This design was run with a modified .lib file in place of the original IHP SG13G2 PDK's. Gate delays, capacitances and power were changed (see the excerpt below), so these are not the results of the original IHP SG13G2. The PDK's .lef, .gds and wire RC files are unchanged.

`src/rtl/mult_ctrl_pkg.sv`:
```
// Shared types and constants for the repeated-addition multiplier controller.
// MULT_SEQ_WATCHDOG_EN enables the iteration watchdog in the importing modules.
package mult_ctrl_pkg;

   localparam int unsigned DATA_W       = 16;
   localparam int unsigned DEF_ITER_W   = 16;
   localparam int unsigned DEF_MAX_ITER = 32'h0000_FFFF;

   typedef enum logic [2:0] {
      IDLE,
      LDA,
      LDB,
      ADD,
      DONE,
      ERR
   } state_t;

endpackage

```
`src/rtl/mult_iter_cnt.sv`:
```
// Iteration counter: clear, increment and optional watchdog limit compare.
// MULT_SEQ_WATCHDOG_EN adds the MAX_ITER compare; otherwise o_at_max_c is tied 0.
module mult_iter_cnt
   import mult_ctrl_pkg::*;
#(
   parameter int unsigned ITER_W = DEF_ITER_W
`ifdef MULT_SEQ_WATCHDOG_EN
   ,parameter logic [ITER_W-1:0] MAX_ITER = ITER_W'(DEF_MAX_ITER)
`endif
) (
   input  logic              clk,
   input  logic              rst_n,
   input  logic              i_clr,
   input  logic              i_inc,
   output logic [ITER_W-1:0] o_cnt,
   output logic              o_at_max_c
);

   logic [ITER_W-1:0] r_cnt;

   // Clear wins over increment; wraps modulo 2^ITER_W
   always_ff @(posedge clk) begin
      if (!rst_n) begin
         r_cnt <= '0;
      end else if (i_clr) begin
         r_cnt <= '0;
      end else if (i_inc) begin
         r_cnt <= r_cnt + ITER_W'(1);
      end
   end

   assign o_cnt = r_cnt;

`ifdef MULT_SEQ_WATCHDOG_EN
   assign o_at_max_c = (r_cnt == MAX_ITER);
`else
   assign o_at_max_c = 1'b0;
`endif

endmodule

```
`src/rtl/mult_seq_ctrl.sv`:
```
// Sequencer for the repeated-addition multiplier datapath (load A, load B, add/decrement loop).
// MULT_SEQ_WATCHDOG_EN enables the MAX_ITER loop watchdog and the ERR state.
module mult_seq_ctrl
   import mult_ctrl_pkg::*;
#(
   parameter int unsigned ITER_W = DEF_ITER_W
`ifdef MULT_SEQ_WATCHDOG_EN
   ,parameter logic [ITER_W-1:0] MAX_ITER = ITER_W'(DEF_MAX_ITER)
`endif
) (
   input  logic              clk,
   input  logic              rst_n,
   input  logic              start,
   input  logic              eqZ,
   output logic              ldA,
   output logic              ldB,
   output logic              ldP,
   output logic              clrP,
   output logic              decB,
   output logic              busy,
   output logic              done,
   output logic              err,
   output logic [ITER_W-1:0] iter_cnt
);

   state_t r_state;
   logic   r_ldA;
   logic   r_ldB;
   logic   r_clrP;
   logic   r_busy;
   logic   r_done;
`ifdef MULT_SEQ_WATCHDOG_EN
   logic   r_err;
`endif

   logic   w_at_max_c;
   logic   w_add_c;
   logic   w_clr_cnt;

   // ldP/decB must react to eqZ in the same cycle, so the add strobe is Mealy
   assign w_add_c   = (r_state == ADD) && !eqZ && !w_at_max_c;
   assign w_clr_cnt = (r_state == LDB);

   mult_iter_cnt #(
      .ITER_W    (ITER_W)
`ifdef MULT_SEQ_WATCHDOG_EN
     ,.MAX_ITER  (MAX_ITER)
`endif
   ) u_iter_cnt (
      .clk        (clk),
      .rst_n      (rst_n),
      .i_clr      (w_clr_cnt),
      .i_inc      (w_add_c),
      .o_cnt      (iter_cnt),
      .o_at_max_c (w_at_max_c)
   );

   // State register plus registered strobes, decoded for the state being entered
   always_ff @(posedge clk) begin
      if (!rst_n) begin
         r_state <= IDLE;
         r_ldA   <= 1'b0;
         r_ldB   <= 1'b0;
         r_clrP  <= 1'b0;
         r_busy  <= 1'b0;
         r_done  <= 1'b0;
`ifdef MULT_SEQ_WATCHDOG_EN
         r_err   <= 1'b0;
`endif
      end else begin
         r_ldA  <= 1'b0;
         r_ldB  <= 1'b0;
         r_clrP <= 1'b0;
         r_busy <= 1'b0;
         r_done <= 1'b0;
`ifdef MULT_SEQ_WATCHDOG_EN
         r_err  <= 1'b0;
`endif
         case (r_state)
            IDLE: begin
               if (start) begin
                  r_state <= LDA;
                  r_ldA   <= 1'b1;
                  r_busy  <= 1'b1;
               end
            end
            LDA: begin
               r_state <= LDB;
               r_ldB   <= 1'b1;
               r_clrP  <= 1'b1;
               r_busy  <= 1'b1;
            end
            LDB: begin
               r_state <= ADD;
               r_busy  <= 1'b1;
            end
            ADD: begin
               r_busy <= 1'b1;
               if (eqZ) begin
                  r_state <= DONE;
                  r_done  <= 1'b1;
               end
`ifdef MULT_SEQ_WATCHDOG_EN
               else if (w_at_max_c) begin
                  r_state <= ERR;
                  r_err   <= 1'b1;
               end
`endif
            end
            DONE: begin
               r_state <= IDLE;
            end
`ifdef MULT_SEQ_WATCHDOG_EN
            ERR: begin
               r_state <= IDLE;
            end
`endif
            default: begin
               r_state <= IDLE;
            end
         endcase
      end
   end

   assign ldA  = r_ldA;
   assign ldB  = r_ldB;
   assign clrP = r_clrP;
   assign busy = r_busy;
   assign done = r_done;
   assign ldP  = w_add_c;
   assign decB = w_add_c;

`ifdef MULT_SEQ_WATCHDOG_EN
   assign err = r_err;
`else
   assign err = 1'b0;
`endif

endmodule

```
`config.mk`:
```
export PLATFORM = ihp-sg13g2
export DESIGN_NAME = mult_seq_ctrl
export DESIGN_NICKNAME = d
export VERILOG_FILES = /design/src/rtl/mult_ctrl_pkg.sv /design/src/rtl/mult_iter_cnt.sv /design/src/rtl/mult_seq_ctrl.sv
export SDC_FILE = /design/constraint.sdc
export NUM_CORES = 1
export LEC_CHECK = 0
export ABC_AREA = 0
export BUFFER_PORTS_ARGS = -buffer_cell sg13g2_buf_2
export CORE_MARGIN = 24
export CORE_UTILIZATION = 30
export CTS_BUF_LIST = sg13g2_buf_16
export DETAILED_ROUTE_END_ITERATION = 6
export GPL_ROUTABILITY_DRIVEN = 0
export LIB_FILES = /design/modified/sg13g2_stdcell_typ_1p20V_25C.lib
export PLACE_DENSITY = 0.61
export SYNTH_ARGS = -nofsm -noshare
export SYNTH_HDL_FRONTEND = slang
export SYNTH_SLANG_ARGS = --single-unit
```
`constraint.sdc`:
```
create_clock -name clk -period 1.8 [get_ports clk]
set_input_delay 0.36 -clock clk [delete_from_list [all_inputs] [get_ports clk]]
set_output_delay 0.36 -clock clk [all_outputs]
set_load 0.05 [all_outputs]
```
`ihp-sg13g2_excerpts/config.mk`:
```
# Some lines of ihp-sg13g2/config.mk
# The design's config.mk overrides what is set with ?=.
export DONT_USE_CELLS += \
sg13g2_lgcp_1 \
sg13g2_sighold \
sg13g2_slgcp_1 \
sg13g2_dfrbp_2
export CORE_MARGIN ?= 17.5
export PLACE_DENSITY ?= 0.65
export MIN_ROUTING_LAYER    ?= Metal2
export MAX_ROUTING_LAYER    ?= Metal5
```
`ihp-sg13g2_excerpts/tech.lef`:
```
# Some lines of ihp-sg13g2/lef/sg13g2_tech.lef
LAYER Metal2
  TYPE ROUTING ;
  DIRECTION VERTICAL ;
  PITCH 0.48 ;
  WIDTH 0.20 ;
END Metal2
LAYER Metal3
  TYPE ROUTING ;
  DIRECTION HORIZONTAL ;
  PITCH 0.42 ;
  WIDTH 0.20 ;
END Metal3
LAYER Metal4
  TYPE ROUTING ;
  DIRECTION VERTICAL ;
  PITCH 0.48 ;
  WIDTH 0.20 ;
END Metal4
LAYER Metal5
  TYPE ROUTING ;
  DIRECTION HORIZONTAL ;
  PITCH 0.42 ;
  WIDTH 0.20 ;
END Metal5
# Some lines of ihp-sg13g2/lef/sg13g2_stdcell.lef
SITE CoreSite
  CLASS CORE ;
  SIZE 0.48 BY 3.78 ;
END CoreSite
```
`ihp-sg13g2_excerpts/setRC.tcl`:
```
# Some lines of ihp-sg13g2/setRC.tcl
# kohm/um and pF/um, for estimates until the routed wires are extracted.
set_layer_rc -layer Metal2 -resistance 2.53519E-03 -capacitance 1.69121E-04
set_layer_rc -layer Metal3 -resistance 1.54329E-03 -capacitance 1.82832E-04
set_layer_rc -layer Metal4 -resistance 6.31424E-04 -capacitance 1.66454E-04
set_layer_rc -layer Metal5 -resistance 6.84051E-04 -capacitance 8.57431E-05
set_wire_rc -signal -resistance 2.07259E-03 -capacitance 1.73072E-04
set_wire_rc -clock -resistance 2.48603E-03 -capacitance 1.44812E-04
```
`ihp-sg13g2_excerpts/modified/cells.lib`:
```
/* Modified .lib (not the original IHP SG13G2 values) */
/* Excerpt of the modified library that the flow read. It holds, for a selection of cell families,
   the type with the most total area after synthesis (run 1). Some cells of the worst setup path
   after synthesis (run 1) are included. Delay tables are given for some arcs of that path, cut to
   the rows and columns near its slews and loads. Further tables are examples, with their first few
   index points only. Everything else is left out. */
/* /design/modified/sg13g2_stdcell_typ_1p20V_25C.lib (modified) */
library (sg13g2_stdcell_typ_1p20V_25C) {
  delay_model : table_lookup;
  capacitive_load_unit (1,pf);
  leakage_power_unit : "1pW";
  time_unit : "1ns";
  voltage_unit : "1V";
  nom_voltage : 1.2;
  power_lut_template (POWER_7x7ds1) {
    variable_1 : input_transition_time;
    variable_2 : total_output_net_capacitance;
  }
  lu_table_template (TIMING_DELAY_7x7ds1) {
    variable_1 : input_net_transition;
    variable_2 : total_output_net_capacitance;
  }
  power_lut_template (passive_POWER_7x1ds1) {
    variable_1 : input_transition_time;
  }
  cell (sg13g2_a21oi_1) {
    area : 9.072;
    cell_leakage_power : 119.056;
    pin (Y) {
      direction : "output";
      function : "!((A1*A2)+B1)";
      timing () {
        related_pin : "A1";
        timing_sense : negative_unate;
        timing_type : combinational;
        cell_rise (TIMING_DELAY_7x7ds1) {
          index_1 ("0.0186, 0.0966, 0.174");
          index_2 ("0.001, 0.0234, 0.039");
          values ( \
            "0.050663, 0.192999, 0.290235", \
            "0.0784596, 0.228055, 0.325749", \
            "0.0936755, 0.257528, 0.356465" \
          );
        }
      }
    }
    pin (A1) {
      direction : "input";
      capacitance : 0.00226044;
      rise_capacitance : 0.00223944;
      fall_capacitance : 0.00228144;
    }
    pin (A2) {
      direction : "input";
      capacitance : 0.00228712;
      rise_capacitance : 0.00232187;
      fall_capacitance : 0.00225237;
    }
    pin (B1) {
      direction : "input";
      capacitance : 0.00215872;
      rise_capacitance : 0.0022116;
      fall_capacitance : 0.00210584;
    }
  }
  cell (sg13g2_and2_1) {
    area : 9.072;
    cell_leakage_power : 262.835;
    pin (X) {
      direction : "output";
      function : "(A*B)";
      timing () {
        related_pin : "A";
        timing_sense : positive_unate;
        timing_type : combinational;
        cell_rise (TIMING_DELAY_7x7ds1) {
          index_1 ("0.0186, 0.0966");
          index_2 ("0.0234, 0.039, 0.0648");
          values ( \
            "0.170203, 0.225269, 0.315522", \
            "0.211989, 0.266959, 0.357409" \
          );
        }
      }
      timing () {
        related_pin : "B";
        timing_sense : positive_unate;
        timing_type : combinational;
        cell_rise (TIMING_DELAY_7x7ds1) {
          index_1 ("0.0966, 0.174, 0.3294");
          index_2 ("0.001, 0.0234");
          values ( \
            "0.128245, 0.215982", \
            "0.154804, 0.244049", \
            "0.193113, 0.285539" \
          );
        }
      }
    }
    pin (A) {
      direction : "input";
      capacitance : 0.00249171;
      rise_capacitance : 0.00249348;
      fall_capacitance : 0.00248993;
    }
    pin (B) {
      direction : "input";
      capacitance : 0.0024854;
      rise_capacitance : 0.00253771;
      fall_capacitance : 0.00243309;
    }
  }
  cell (sg13g2_buf_1) {
    area : 7.2576;
    cell_leakage_power : 205.19;
    pin (X) {
      direction : "output";
      function : "A";
      timing () {
        related_pin : "A";
        timing_sense : positive_unate;
        timing_type : combinational;
        cell_rise (TIMING_DELAY_7x7ds1) {
          index_1 ("0.174, 0.3294, 0.6408");
          index_2 ("0.039, 0.0648, 0.108");
          values ( \
            "0.385817, 0.515302, 0.731614", \
            "0.443135, 0.572035, 0.788092", \
            "0.525811, 0.654547, 0.869801" \
          );
        }
      }
    }
    pin (A) {
      direction : "input";
      capacitance : 0.00219549;
      rise_capacitance : 0.00222395;
      fall_capacitance : 0.00216703;
    }
  }
  cell (sg13g2_buf_8) {
    area : 23.5872;
    pin (X) {
      direction : "output";
      function : "A";
      timing () {
        related_pin : "A";
        timing_sense : positive_unate;
        timing_type : combinational;
        cell_rise (TIMING_DELAY_7x7ds1) {
          index_1 ("0.0186, 0.0966");
          index_2 ("0.001, 0.1872");
          values ( \
            "0.100567, 0.23168", \
            "0.168621, 0.301851" \
          );
        }
      }
    }
    pin (A) {
      direction : "input";
      capacitance : 0.00830881;
      rise_capacitance : 0.00844758;
      fall_capacitance : 0.00817004;
    }
  }
  cell (sg13g2_dfrbpq_1) {
    area : 48.9888;
    cell_leakage_power : 908.718;
    pin (Q) {
      direction : "output";
      function : "IQ";
      timing () {
        related_pin : "CLK";
        timing_sense : non_unate;
        timing_type : rising_edge;
        cell_rise (TIMING_DELAY_7x7ds1) {
          index_1 ("0.0186, 0.0966");
          index_2 ("0.001, 0.0234");
          values ( \
            "0.226652, 0.321256", \
            "0.28113, 0.376568" \
          );
        }
      }
    }
    pin (CLK) {
      direction : "input";
      capacitance : 0.00265889;
      rise_capacitance : 0.00285058;
      fall_capacitance : 0.00243526;
      internal_power () {
        rise_power (passive_POWER_7x1ds1) {
          index_1 ("0.0186, 0.0966, 0.174");
          values ( \
            "0.012041, 0.0116199, 0.0116487" \
          );
        }
      }
    }
    pin (D) {
      direction : "input";
      capacitance : 0.00136284;
      rise_capacitance : 0.00135315;
      fall_capacitance : 0.00137253;
    }
    pin (RESET_B) {
      direction : "input";
      capacitance : 0.00488319;
      rise_capacitance : 0.00489273;
      fall_capacitance : 0.00487524;
    }
    ff (IQ,IQN) {
      clear : "RESET_B'";
      clocked_on : "CLK";
      next_state : "D";
    }
  }
  cell (sg13g2_inv_1) {
    area : 5.4432;
    cell_leakage_power : 119.076;
    pin (Y) {
      direction : "output";
      function : "!(A)";
      timing () {
        related_pin : "A";
        timing_sense : negative_unate;
        timing_type : combinational;
        cell_rise (TIMING_DELAY_7x7ds1) {
          index_1 ("0.0186, 0.0966, 0.174");
          index_2 ("0.001, 0.0234, 0.039");
          values ( \
            "0.0193308, 0.0798031, 0.120449", \
            "0.0374434, 0.119736, 0.162001", \
            "0.0464917, 0.151368, 0.198563" \
          );
        }
      }
    }
    pin (A) {
      direction : "input";
      capacitance : 0.00301082;
      rise_capacitance : 0.00306516;
      fall_capacitance : 0.0029565;
    }
  }
  cell (sg13g2_mux2_1) {
    area : 18.144;
    cell_leakage_power : 371.972;
    pin (X) {
      direction : "output";
      function : "(!S*A0)+(S*A1)";
      timing () {
        related_pin : "A0";
        timing_sense : positive_unate;
        timing_type : combinational;
        cell_rise (TIMING_DELAY_7x7ds1) {
          index_1 ("0.0186, 0.0966, 0.174");
          index_2 ("0.001, 0.0234, 0.039");
          values ( \
            "0.0730967, 0.138437, 0.179507", \
            "0.105955, 0.171603, 0.212762", \
            "0.128315, 0.194789, 0.236081" \
          );
        }
      }
      internal_power () {
        related_pin : "S";
        rise_power (POWER_7x7ds1) {
          index_1 ("0.0186, 0.0966, 0.174");
          index_2 ("0.001, 0.0234, 0.039");
          values ( \
            "0.00816909, 0.00851163, 0.00853638", \
            "0.00808689, 0.00841206, 0.00846462", \
            "0.00805881, 0.00832026, 0.0083757" \
          );
        }
      }
    }
    pin (A0) {
      direction : "input";
      capacitance : 0.00283616;
      rise_capacitance : 0.00287947;
      fall_capacitance : 0.00279284;
    }
    pin (A1) {
      direction : "input";
      capacitance : 0.0029423;
      rise_capacitance : 0.00298544;
      fall_capacitance : 0.00289917;
    }
    pin (S) {
      direction : "input";
      capacitance : 0.00515132;
      rise_capacitance : 0.00519852;
      fall_capacitance : 0.00510411;
    }
  }
  cell (sg13g2_nand4_1) {
    area : 10.8864;
    cell_leakage_power : 151.093;
    pin (Y) {
      direction : "output";
      function : "!(A*B*C*D)";
      timing () {
        related_pin : "A";
        timing_sense : negative_unate;
        timing_type : combinational;
        cell_rise (TIMING_DELAY_7x7ds1) {
          index_1 ("0.0186, 0.0966, 0.174");
          index_2 ("0.001, 0.0234");
          values ( \
            "0.0373385, 0.124331", \
            "0.0719597, 0.183577", \
            "0.0891481, 0.230823" \
          );
        }
      }
    }
    pin (A) {
      direction : "input";
      capacitance : 0.00232553;
      rise_capacitance : 0.002351;
      fall_capacitance : 0.00230006;
    }
    pin (B) {
      direction : "input";
      capacitance : 0.00243838;
      rise_capacitance : 0.00251665;
      fall_capacitance : 0.00236009;
    }
    pin (C) {
      direction : "input";
      capacitance : 0.00245355;
      rise_capacitance : 0.00254212;
      fall_capacitance : 0.00236497;
    }
    pin (D) {
      direction : "input";
      capacitance : 0.00242947;
      rise_capacitance : 0.00252823;
      fall_capacitance : 0.00233071;
    }
  }
  cell (sg13g2_nor2_1) {
    area : 7.2576;
    cell_leakage_power : 97.8497;
    pin (Y) {
      direction : "output";
      function : "!(A+B)";
      timing () {
        related_pin : "A";
        timing_sense : negative_unate;
        timing_type : combinational;
        cell_rise (TIMING_DELAY_7x7ds1) {
          index_1 ("0.0186, 0.0966");
          index_2 ("0.001, 0.0234, 0.039");
          values ( \
            "0.0549517, 0.226521, 0.344132", \
            "0.0859499, 0.267292, 0.385299" \
          );
        }
      }
      internal_power () {
        related_pin : "B";
        rise_power (POWER_7x7ds1) {
          index_1 ("0.0186, 0.0966");
          index_2 ("0.001, 0.0234");
          values ( \
            "0.00221144, 0.00262507", \
            "0.00212886, 0.0023743" \
          );
        }
      }
    }
    pin (A) {
      direction : "input";
      capacitance : 0.00270621;
      rise_capacitance : 0.00268084;
      fall_capacitance : 0.00273157;
    }
    pin (B) {
      direction : "input";
      capacitance : 0.00259796;
      rise_capacitance : 0.00266357;
      fall_capacitance : 0.00253235;
    }
  }
  cell (sg13g2_o21ai_1) {
    area : 9.072;
    cell_leakage_power : 178.562;
    pin (Y) {
      direction : "output";
      function : "!((A1+A2)*B1)";
      timing () {
        related_pin : "A1";
        timing_sense : negative_unate;
        timing_type : combinational;
        cell_rise (TIMING_DELAY_7x7ds1) {
          index_1 ("0.0186, 0.0966");
          index_2 ("0.001, 0.0234, 0.039");
          values ( \
            "0.0815466, 0.272825, 0.4038", \
            "0.116325, 0.312359, 0.44368" \
          );
        }
      }
    }
    pin (A1) {
      direction : "input";
      capacitance : 0.00266352;
      rise_capacitance : 0.0027367;
      fall_capacitance : 0.00259035;
    }
    pin (A2) {
      direction : "input";
      capacitance : 0.00263907;
      rise_capacitance : 0.00278676;
      fall_capacitance : 0.00249139;
    }
    pin (B1) {
      direction : "input";
      capacitance : 0.00253561;
      rise_capacitance : 0.0026067;
      fall_capacitance : 0.00246452;
    }
  }
  cell (sg13g2_or3_1) {
    area : 12.7008;
    cell_leakage_power : 143.869;
    pin (X) {
      direction : "output";
      function : "(A+B+C)";
      timing () {
        related_pin : "A";
        timing_sense : positive_unate;
        timing_type : combinational;
        cell_rise (TIMING_DELAY_7x7ds1) {
          index_1 ("0.0186, 0.0966");
          index_2 ("0.001, 0.0234");
          values ( \
            "0.0768221, 0.157314", \
            "0.125476, 0.206438" \
          );
        }
      }
    }
    pin (A) {
      direction : "input";
      capacitance : 0.00223104;
      rise_capacitance : 0.00224014;
      fall_capacitance : 0.00222195;
    }
    pin (B) {
      direction : "input";
      capacitance : 0.00217376;
      rise_capacitance : 0.00220537;
      fall_capacitance : 0.00214216;
    }
    pin (C) {
      direction : "input";
      capacitance : 0.00206665;
      rise_capacitance : 0.00214948;
      fall_capacitance : 0.00198383;
    }
  }
  cell (sg13g2_tiehi) {
    area : 7.2576;
    cell_leakage_power : 56.3241;
    pin (L_HI) {
      direction : "output";
      function : "1";
    }
  }
  cell (sg13g2_xnor2_1) {
    area : 14.5152;
    cell_leakage_power : 313.575;
    pin (Y) {
      direction : "output";
      function : "!(A^B)";
      timing () {
        related_pin : "A";
        timing_sense : non_unate;
        timing_type : combinational;
        cell_rise (TIMING_DELAY_7x7ds1) {
          index_1 ("0.0186, 0.0966, 0.174");
          index_2 ("0.001, 0.0234, 0.039");
          values ( \
            "0.0794183, 0.272166, 0.403467", \
            "0.119629, 0.319131, 0.450963", \
            "0.144609, 0.359696, 0.492667" \
          );
        }
      }
    }
    pin (A) {
      direction : "input";
      capacitance : 0.00624019;
      rise_capacitance : 0.00627703;
      fall_capacitance : 0.00620335;
    }
    pin (B) {
      direction : "input";
      capacitance : 0.00564802;
      rise_capacitance : 0.00567167;
      fall_capacitance : 0.00562438;
    }
  }
}
```
# results with the modified .lib
* Use of the excerpt's cells after synthesis (run 1)
Cells by type:
- dfrbpq_1 | count 23, total area 1126.7 µm²
- mux2_1 | count 7, total area 127.0 µm²
- nor2_1 | count 17, total area 123.4 µm²
- and2_1 | count 10, total area 90.7 µm²
- a21oi_1 | count 6, total area 54.4 µm²
- nand4_1 | count 5, total area 54.4 µm²
- o21ai_1 | count 6, total area 54.4 µm²
- inv_1 | count 9, total area 49.0 µm²
- xnor2_1 | count 3, total area 43.5 µm²
- or3_1 | count 3, total area 38.1 µm²
- buf_1 | count 5, total area 36.3 µm²
- buf_8 | count 1, total area 23.6 µm²
- tiehi | count 1, total area 7.3 µm²
- other types (15) | count 29, total area 310.3 µm²
- all cells | count 125, total area 2139.2 µm²

* Slew, load and delay along the worst setup path after synthesis (run 1)
No wires, ideal clock.
Start of the path: path kind register to output, launch clock arrival 0.0000 ns
Arc by arc:
- dfrbpq_1 | arc CLK->Q, edges rise->rise, input transition 0.0000 ns, output load 0.0207 pF, cell delay 0.2966 ns, output arrival 0.2966 ns
- and2_1 | arc B->X, edges rise->rise, input transition 0.1344 ns, output load 0.0084 pF, cell delay 0.1706 ns, output arrival 0.4672 ns
- buf_8 | arc A->X, edges rise->rise, input transition 0.0628 ns, output load 0.0199 pF, cell delay 0.1526 ns, output arrival 0.6198 ns
- and2_1 | arc A->X, edges rise->rise, input transition 0.0459 ns, output load 0.0579 pF, cell delay 0.3060 ns, output arrival 0.9259 ns
- buf_1 | arc A->X, edges rise->rise, input transition 0.3071 ns, output load 0.0500 pF, cell delay 0.4899 ns, output arrival 1.4158 ns
End of the path: arrival 1.4158 ns, data required time 1.4400 ns, path slack 0.0242 ns

# results with the modified .lib
==> results.toml, run 1 <==
[outcome]
status = "finished, final reports clean"

[sta]
worst_pin_slew_ns = 0.3163
relSlewSlack_pct = 87.39
hold_violations = 0
period_minus_slack_ns = 1.627
fin_ws_ns = 0.1726
finalCritPeriodShare_pct = 90.41
drv_fanout = 0
final-setup-viol-count = 0
hold_ws_ns = 0.3437
final-max-slew-violation-count = 0
fmax_ghz = 0.6145
rsz0062_at_grt = "false"
fin_worst_skew_ns = 0.002079

[clocking]
clock_sinks = 23
path_clk_slew_ns = 0.04
clk_path_buf_depth = 2
numCtsBuffers = 5
ctsHoldBuffers = 0
cts_tree = "done"
cts_max_level = 2
clock_latency_ns = 0.26
root_buffer = "buf_16"

[global_routing]
grt_pass1_vias = 1026
track_usage_pct = 3.179
antenna_found_initial = 0
gr-total-overflow = 0
grt_pass1_wl_mm = 6.235
grt_max_degree = 9

[critical_path]
regToRegSetupSlack_ns = 0.17
worst_setup_path_end_kind = "flop"
cp_data_required_time_ns = 1.89
cp-start-kind = "flop"
cp_max_fo = 5
reg2regPathDepth = 5
r2r_end = "u_iter_cnt.o_cnt[13]$_SDFFE_PP0P_"
worstReg2RegStart = "u_iter_cnt.o_cnt[2]$_SDFFE_PP0P_"
setup.worst_path.class = "reg -> reg"
arrival_ns = 1.72

[floorplanning]
start_util_pct = 32.08
die_x_um = 132.4
die_h_um = 132.4
core_area_um2 = 6668
fp-row-count = 21
die-area_um2 = 17540
tap_cells = 0
io_pins = 28

[drt]
drc = 0
drt_iter0_drc = 39
post_drt_wl_per_cell_um = 21.09
num_vias = 956
drt-total-wl_mm = 3.881
metal3WireLength_mm = 1.894
drt-pass1-iter-count = 4
routed_via_density = 5.196
wl_metal4_um = 31
wl_metal2_mm = 1.955
ant_nets = 0

[layout]
fin_nets = 189
areaGrowthSynthToFinish_pct = 30.03
antennaDiodeCount = 0
layout-drive-gt1-share_pct = 18.48
finish.instance_area_um2 = 2781

[min_path]
hp-start = "start"
holdPathEnd = "ldA$_SDFF_PN0_"
whs_path_depth = 3
min_path_type = "in -> reg"

[power_and_ir_drop]
ir_worst_vdd_mv = 2.953
power_density_nw_per_um2 = 472.0
power.total_mw = 1.313
cellLeakagePower_nw = 275.2

[synth]
synth_area_per_cell_um2 = 17.11
yosys-top-cells-count = "dfrbpq_1 (23), nor2_1 (17), and2_1 (10), inv_1 (9), mux2_1 (7)"
syn_inst = 125
synth_top_cell_area_share_pct = 52.67
ys.flop_type = "dfrbpq_1"
synth-seq-cells = 23
synthTopCellsByArea = "dfrbpq_1 (53%), mux2_1 (5.9%), nor2_1 (5.8%)"
synth_cell_types = 28
yosys.area.top_type = "dfrbpq_1"
ys_seq_area_share_pct = 52.67
yosysMostFrequentCell = "dfrbpq_1"
synth_area_um2 = 2139
synth_warnings = 1

[job]
drv_cap = 0

[placement]
io_buffers = 26
post-place-ws_ns = -0.01231
hpwlAfterDp_mm = 3.223
placed_area_um2 = 2526
## flip-flops by register name, indices dropped and copies added, names as in the netlist
| signal | cells |
|---|---|
| u_iter_cnt.o_cnt | 16 |
| r_state | 3 |
| busy | 1 |
| clrP | 1 |
| done | 1 |
| ldA | 1 |
## cells by family (layout without fill, tap and decap cells)
family / after synthesis / in the layout / synth area share [%]
other: 2 / 24 / 0.6785
AO/OA/AOI/OAI: 13 / 13 / 5.683
multiplexers: 7 / 7 / 5.937
flip-flops: 23 / 23 / 52.67
AND/OR/NAND/NOR: 58 / 58 / 25.45
XOR/XNOR: 5 / 5 / 3.393
buffers and inverters: 17 / 54 / 6.192
## worst max path at each step
stage	startpoint	end	depth (start not counted)	slack (ns)
global placement	eqZ	u_iter_cnt.o_cnt[13]$_SDFFE_PP0P_	6	0.11
CTS	u_iter_cnt.o_cnt[2]$_SDFFE_PP0P_	u_iter_cnt.o_cnt[15]$_SDFFE_PP0P_	4	0.12
finish	u_iter_cnt.o_cnt[2]$_SDFFE_PP0P_	u_iter_cnt.o_cnt[13]$_SDFFE_PP0P_	5	0.17
floorplan	r_state[1]$_SDFFE_PN0P_	ldP	4	0.02
global route	u_iter_cnt.o_cnt[2]$_SDFFE_PP0P_	u_iter_cnt.o_cnt[8]$_SDFFE_PP0P_	5	0.02
detailed placement	eqZ	u_iter_cnt.o_cnt[11]$_SDFFE_PP0P_	6	-0.01
## cell usage in the layout, fill, tap and decap left out, types with 4 or more instances in the layout
master / synthesis / routed
a21oi_1: 6 / 6
and2_1: 10 / 10
buf_1: 5 / 11
buf_16: 0 / 5
buf_2: 1 / 28
dfrbpq_1: 23 / 23
inv_1: 9 / 10
mux2_1: 7 / 7
nand2_1: 4 / 4
nand4_1: 5 / 5
nor2_1: 17 / 17
nor3_1: 6 / 6
o21ai_1: 6 / 6
tiehi: 1 / 23
## metal layers
| metal | track usage (%) | share of wire [%] |
|---|---|---|
| Metal2 | 7.238 | 50 |
| Metal5 | 0 | 0 |
| Metal4 | 0 | 0.80 |
| Metal3 | 5.638 | 49 |
## worst max-delay path, stage by stage, from the launching register on
cell and delay, ns:
dfrbpq_1 0.32, and4_1 0.26, nand3_1 0.27, buf_1 0.24
nor4_2 0.18, mux2_1 0.19
## final cells by class
class / count / area, µm²
Fill cell: 418 / 3886
Sequential cell: 23 / 1127
Multi-Input combinational cell: 83 / 865.5
Timing Repair Buffer: 39 / 333.9
Clock buffer: 5 / 226.8
Tie cell: 24 / 174.2
Inverter: 9 / 48.99
Clock inverter: 1 / 5.443
## where the power goes
group	internal [mW]	switching, mW
clock network	0.335	0.147
registers	0.765	0.00262
logic	0.0157	0.0466
## metrics by stage
stage                     util (%)  TNS (ns)  std cells
after detailed placement     37.88  -0.01231        175
after global placement       37.88         0        175
final                        41.71         0        184
after CTS                    41.36         0        181
after global routing         41.71         0        184
after floorplan                  -         0        147
## timing repair
item,CTS,global route
endpoints found under the setup margin,0,4
resized for setup,0,1
setup buffers,0,3
No activity file was read; power rests on OpenSTA's default activity.
==> run 2: changes to the inputs <==
--- a/config.mk
+++ b/config.mk
@@ -9,10 +9,10 @@
 export BUFFER_PORTS_ARGS = -buffer_cell sg13g2_buf_2
 export CORE_MARGIN = 24
-export CORE_UTILIZATION = 30
+export CORE_UTILIZATION = 43
 export CTS_BUF_LIST = sg13g2_buf_16
 export DETAILED_ROUTE_END_ITERATION = 6
 export GPL_ROUTABILITY_DRIVEN = 0
 export LIB_FILES = /design/modified/sg13g2_stdcell_typ_1p20V_25C.lib
-export PLACE_DENSITY = 0.61
+export PLACE_DENSITY = 0.78
 export SYNTH_ARGS = -nofsm -noshare
 export SYNTH_HDL_FRONTEND = slang
==> constraint.sdc (replaced) <==
create_clock -name clk -period 1.8 [get_ports clk]
set_input_delay 0.36 -clock clk [delete_from_list [all_inputs] [get_ports clk]]
set_output_delay 0.36 -clock clk [all_outputs]
set_load 0.01 [all_outputs]
# results with the modified .lib
==> run 2 against run 1 <==
Net effect: hold slack improved by 0.0027 ns; final cell count decreased by 3.8%; via count decreased by 6.2%; fmax decreased by 2.0%; die area shrank 20%; final area shrank 1.8%; first-iteration DRC count is 13% higher; global-route usage grew 0.90 points; largest cell class unchanged; highest routed layer unchanged.
==> results.toml, run 2 (synthesized netlist as in run 1, its figures left out) <==
[outcome]
status = "finished, final reports clean"

[global_routing]
grt_pass1_wl_mm = 6.141
track_usage_pct = 4.078
gr-total-overflow = 0
grt_max_degree = 9
grt_pass1_vias = 939
antenna_found_initial = 0

[layout]
seqCellArea_um2 = 1127
fillers = 280
multi_input_area_um2 = 867.3
final-instance-count-excl-fill = 177
final_cell_mix = "buf_2 (28), dfrbpq_1 (23), tiehi (23)"
layout-drive-gt1-share_pct = 19.77
fin_nets = 182
final_common_cell = "buf_2"
largest_reg_flops = 16
antennaDiodeCount = 0
areaGrowthSynthToFinish_pct = 27.74

[critical_path]
cp_max_fo = 8
slowest_delay_ns = 0.36
cp-start-kind = "flop"
worstReg2RegStart = "r_state[1]$_SDFFE_PN0P_"
arrival_ns = 1.76
worst-path-buf-inv = 1
setup.worst_path.class = "reg -> reg"
reg2regPathDepth = 5
cp_data_required_time_ns = 1.90
slowest_stage = "dfrbpq_1"
worst_setup_path_end_kind = "flop"
cpLargestDelayFamily = "simple AND/OR/NAND/NOR gates"
crit_chain = "and2_2, nand3_1, buf_2, nor4_1, mux2_1"
r2r_end = "u_iter_cnt.o_cnt[14]$_SDFFE_PP0P_"
regToRegSetupSlack_ns = 0.14

[placement]
hpwlAfterDp_mm = 3.033
dp_cells = 171
io_buffers = 26

[drt]
metal3WireLength_mm = 1.398
num_vias = 897
drt-total-wl_mm = 3.734
drt-pass1-iter-count = 4
post_drt_wl_per_cell_um = 21.10
routed_via_density = 5.068
drc = 0
ant_nets = 0
wl_metal2_mm = 2.293
drt_iter0_drc = 44
wl_metal4_um = 43

[min_path]
holdPathEnd = "r_state[1]$_SDFFE_PN0P_"
hp-start = "eqZ"
whs_path_depth = 2
min_path_type = "in -> reg"

[clocking]
clk_path_buf_depth = 2
cts_max_level = 2
path_clk_slew_ns = 0.04
cts_tree = "done"
cts_setup_buffers = 0
ctsHoldBuffers = 0
clock_latency_ns = 0.26
clock_sinks = 23
numCtsBuffers = 5
root_buffer = "buf_16"

[sta]
period_minus_slack_ns = 1.661
worst_pin_slew_ns = 0.3372
drv_fanout = 0
fmax_ghz = 0.6022
tns_ns = 0
relSlewSlack_pct = 86.55
final-max-slew-violation-count = 0
fin_worst_skew_ns = 0.001741
hold_violations = 0
rsz0062_at_grt = "false"
final-setup-viol-count = 0
finalCritPeriodShare_pct = 92.25

[power_and_ir_drop]
cellLeakagePower_nw = 159.6
power_density_nw_per_um2 = 474.5
ir_worst_vdd_mv = 1.800

[floorplanning]
tap_cells = 0
io_pins = 28
die_x_um = 118.5
die-area_um2 = 14050
start_util_pct = 44.86
core_area_um2 = 4768
fp-row-count = 18
die_h_um = 118.5

[job]
drv_cap = 0
## run 2: cell types whose count changed in the layout (fill, tap and decap cells not counted), sizes merged
cell  before  now
buf       44   37
## run 2: through the flow
stage          area [µm²]  hold slack (ns)  total power, mW  util [%]  setup WS (ns)
4_1_cts              2729           0.3395            1.306     57.23        0.07676
3_3_place_gp         2497           0.4415           0.8207     52.36         0.1331
6_report             2732           0.3464            1.297     57.31         0.1394
5_1_grt              2732           0.3485            1.336     57.31        0.02475
3_5_place_dp         2497           0.4605           0.8229     52.36        0.08358
2_1_floorplan        2299           0.4231           0.8090         -         0.2169
## run 2: how the worst max path moves through the flow
stage / from / endpoint / slack, ns / cells past startpoint
floorplan: r_state[1]$_SDFFE_PN0P_ / u_iter_cnt.o_cnt[13]$_SDFFE_PP0P_ / 0.22 / 6
global placement: eqZ / u_iter_cnt.o_cnt[15]$_SDFFE_PP0P_ / 0.13 / 6
detailed placement: eqZ / u_iter_cnt.o_cnt[14]$_SDFFE_PP0P_ / 0.08 / 6
CTS: r_state[1]$_SDFFE_PN0P_ / u_iter_cnt.o_cnt[14]$_SDFFE_PP0P_ / 0.08 / 5
global route: r_state[1]$_SDFFE_PN0P_ / u_iter_cnt.o_cnt[15]$_SDFFE_PP0P_ / 0.02 / 5
finish: r_state[1]$_SDFFE_PN0P_ / u_iter_cnt.o_cnt[14]$_SDFFE_PP0P_ / 0.14 / 5
## run 2: cell type report
type | instances | share of cell area, %
clock buffers | 5 | 8.300
clock inverters | 1 | 0.1992
inverters | 9 | 1.793
multi-input cells | 83 | 31.74
flip-flops and latches | 23 | 41.23
tie cells | 24 | 6.374
repair buffers | 32 | 10.36
## run 2: per-layer routing
metal,part of all wire (%),global-route usage (%)
Metal4,1.2,0
Metal5,0,0
Metal3,37,5.201
Metal2,61,11.96
## run 2: where the power goes
part	switching (mW)	internal, mW
clock network	0.148	0.335
registers	0.00551	0.765
logic	0.0284	0.0140
total	0.182	1.11
## run 2: repair_timing
action / 4_1_cts / 5_1_grt
endpoints found under the setup margin: 0 / 5
hold endpoints to repair: 0 / 0
gates resized for setup: 0 / 2
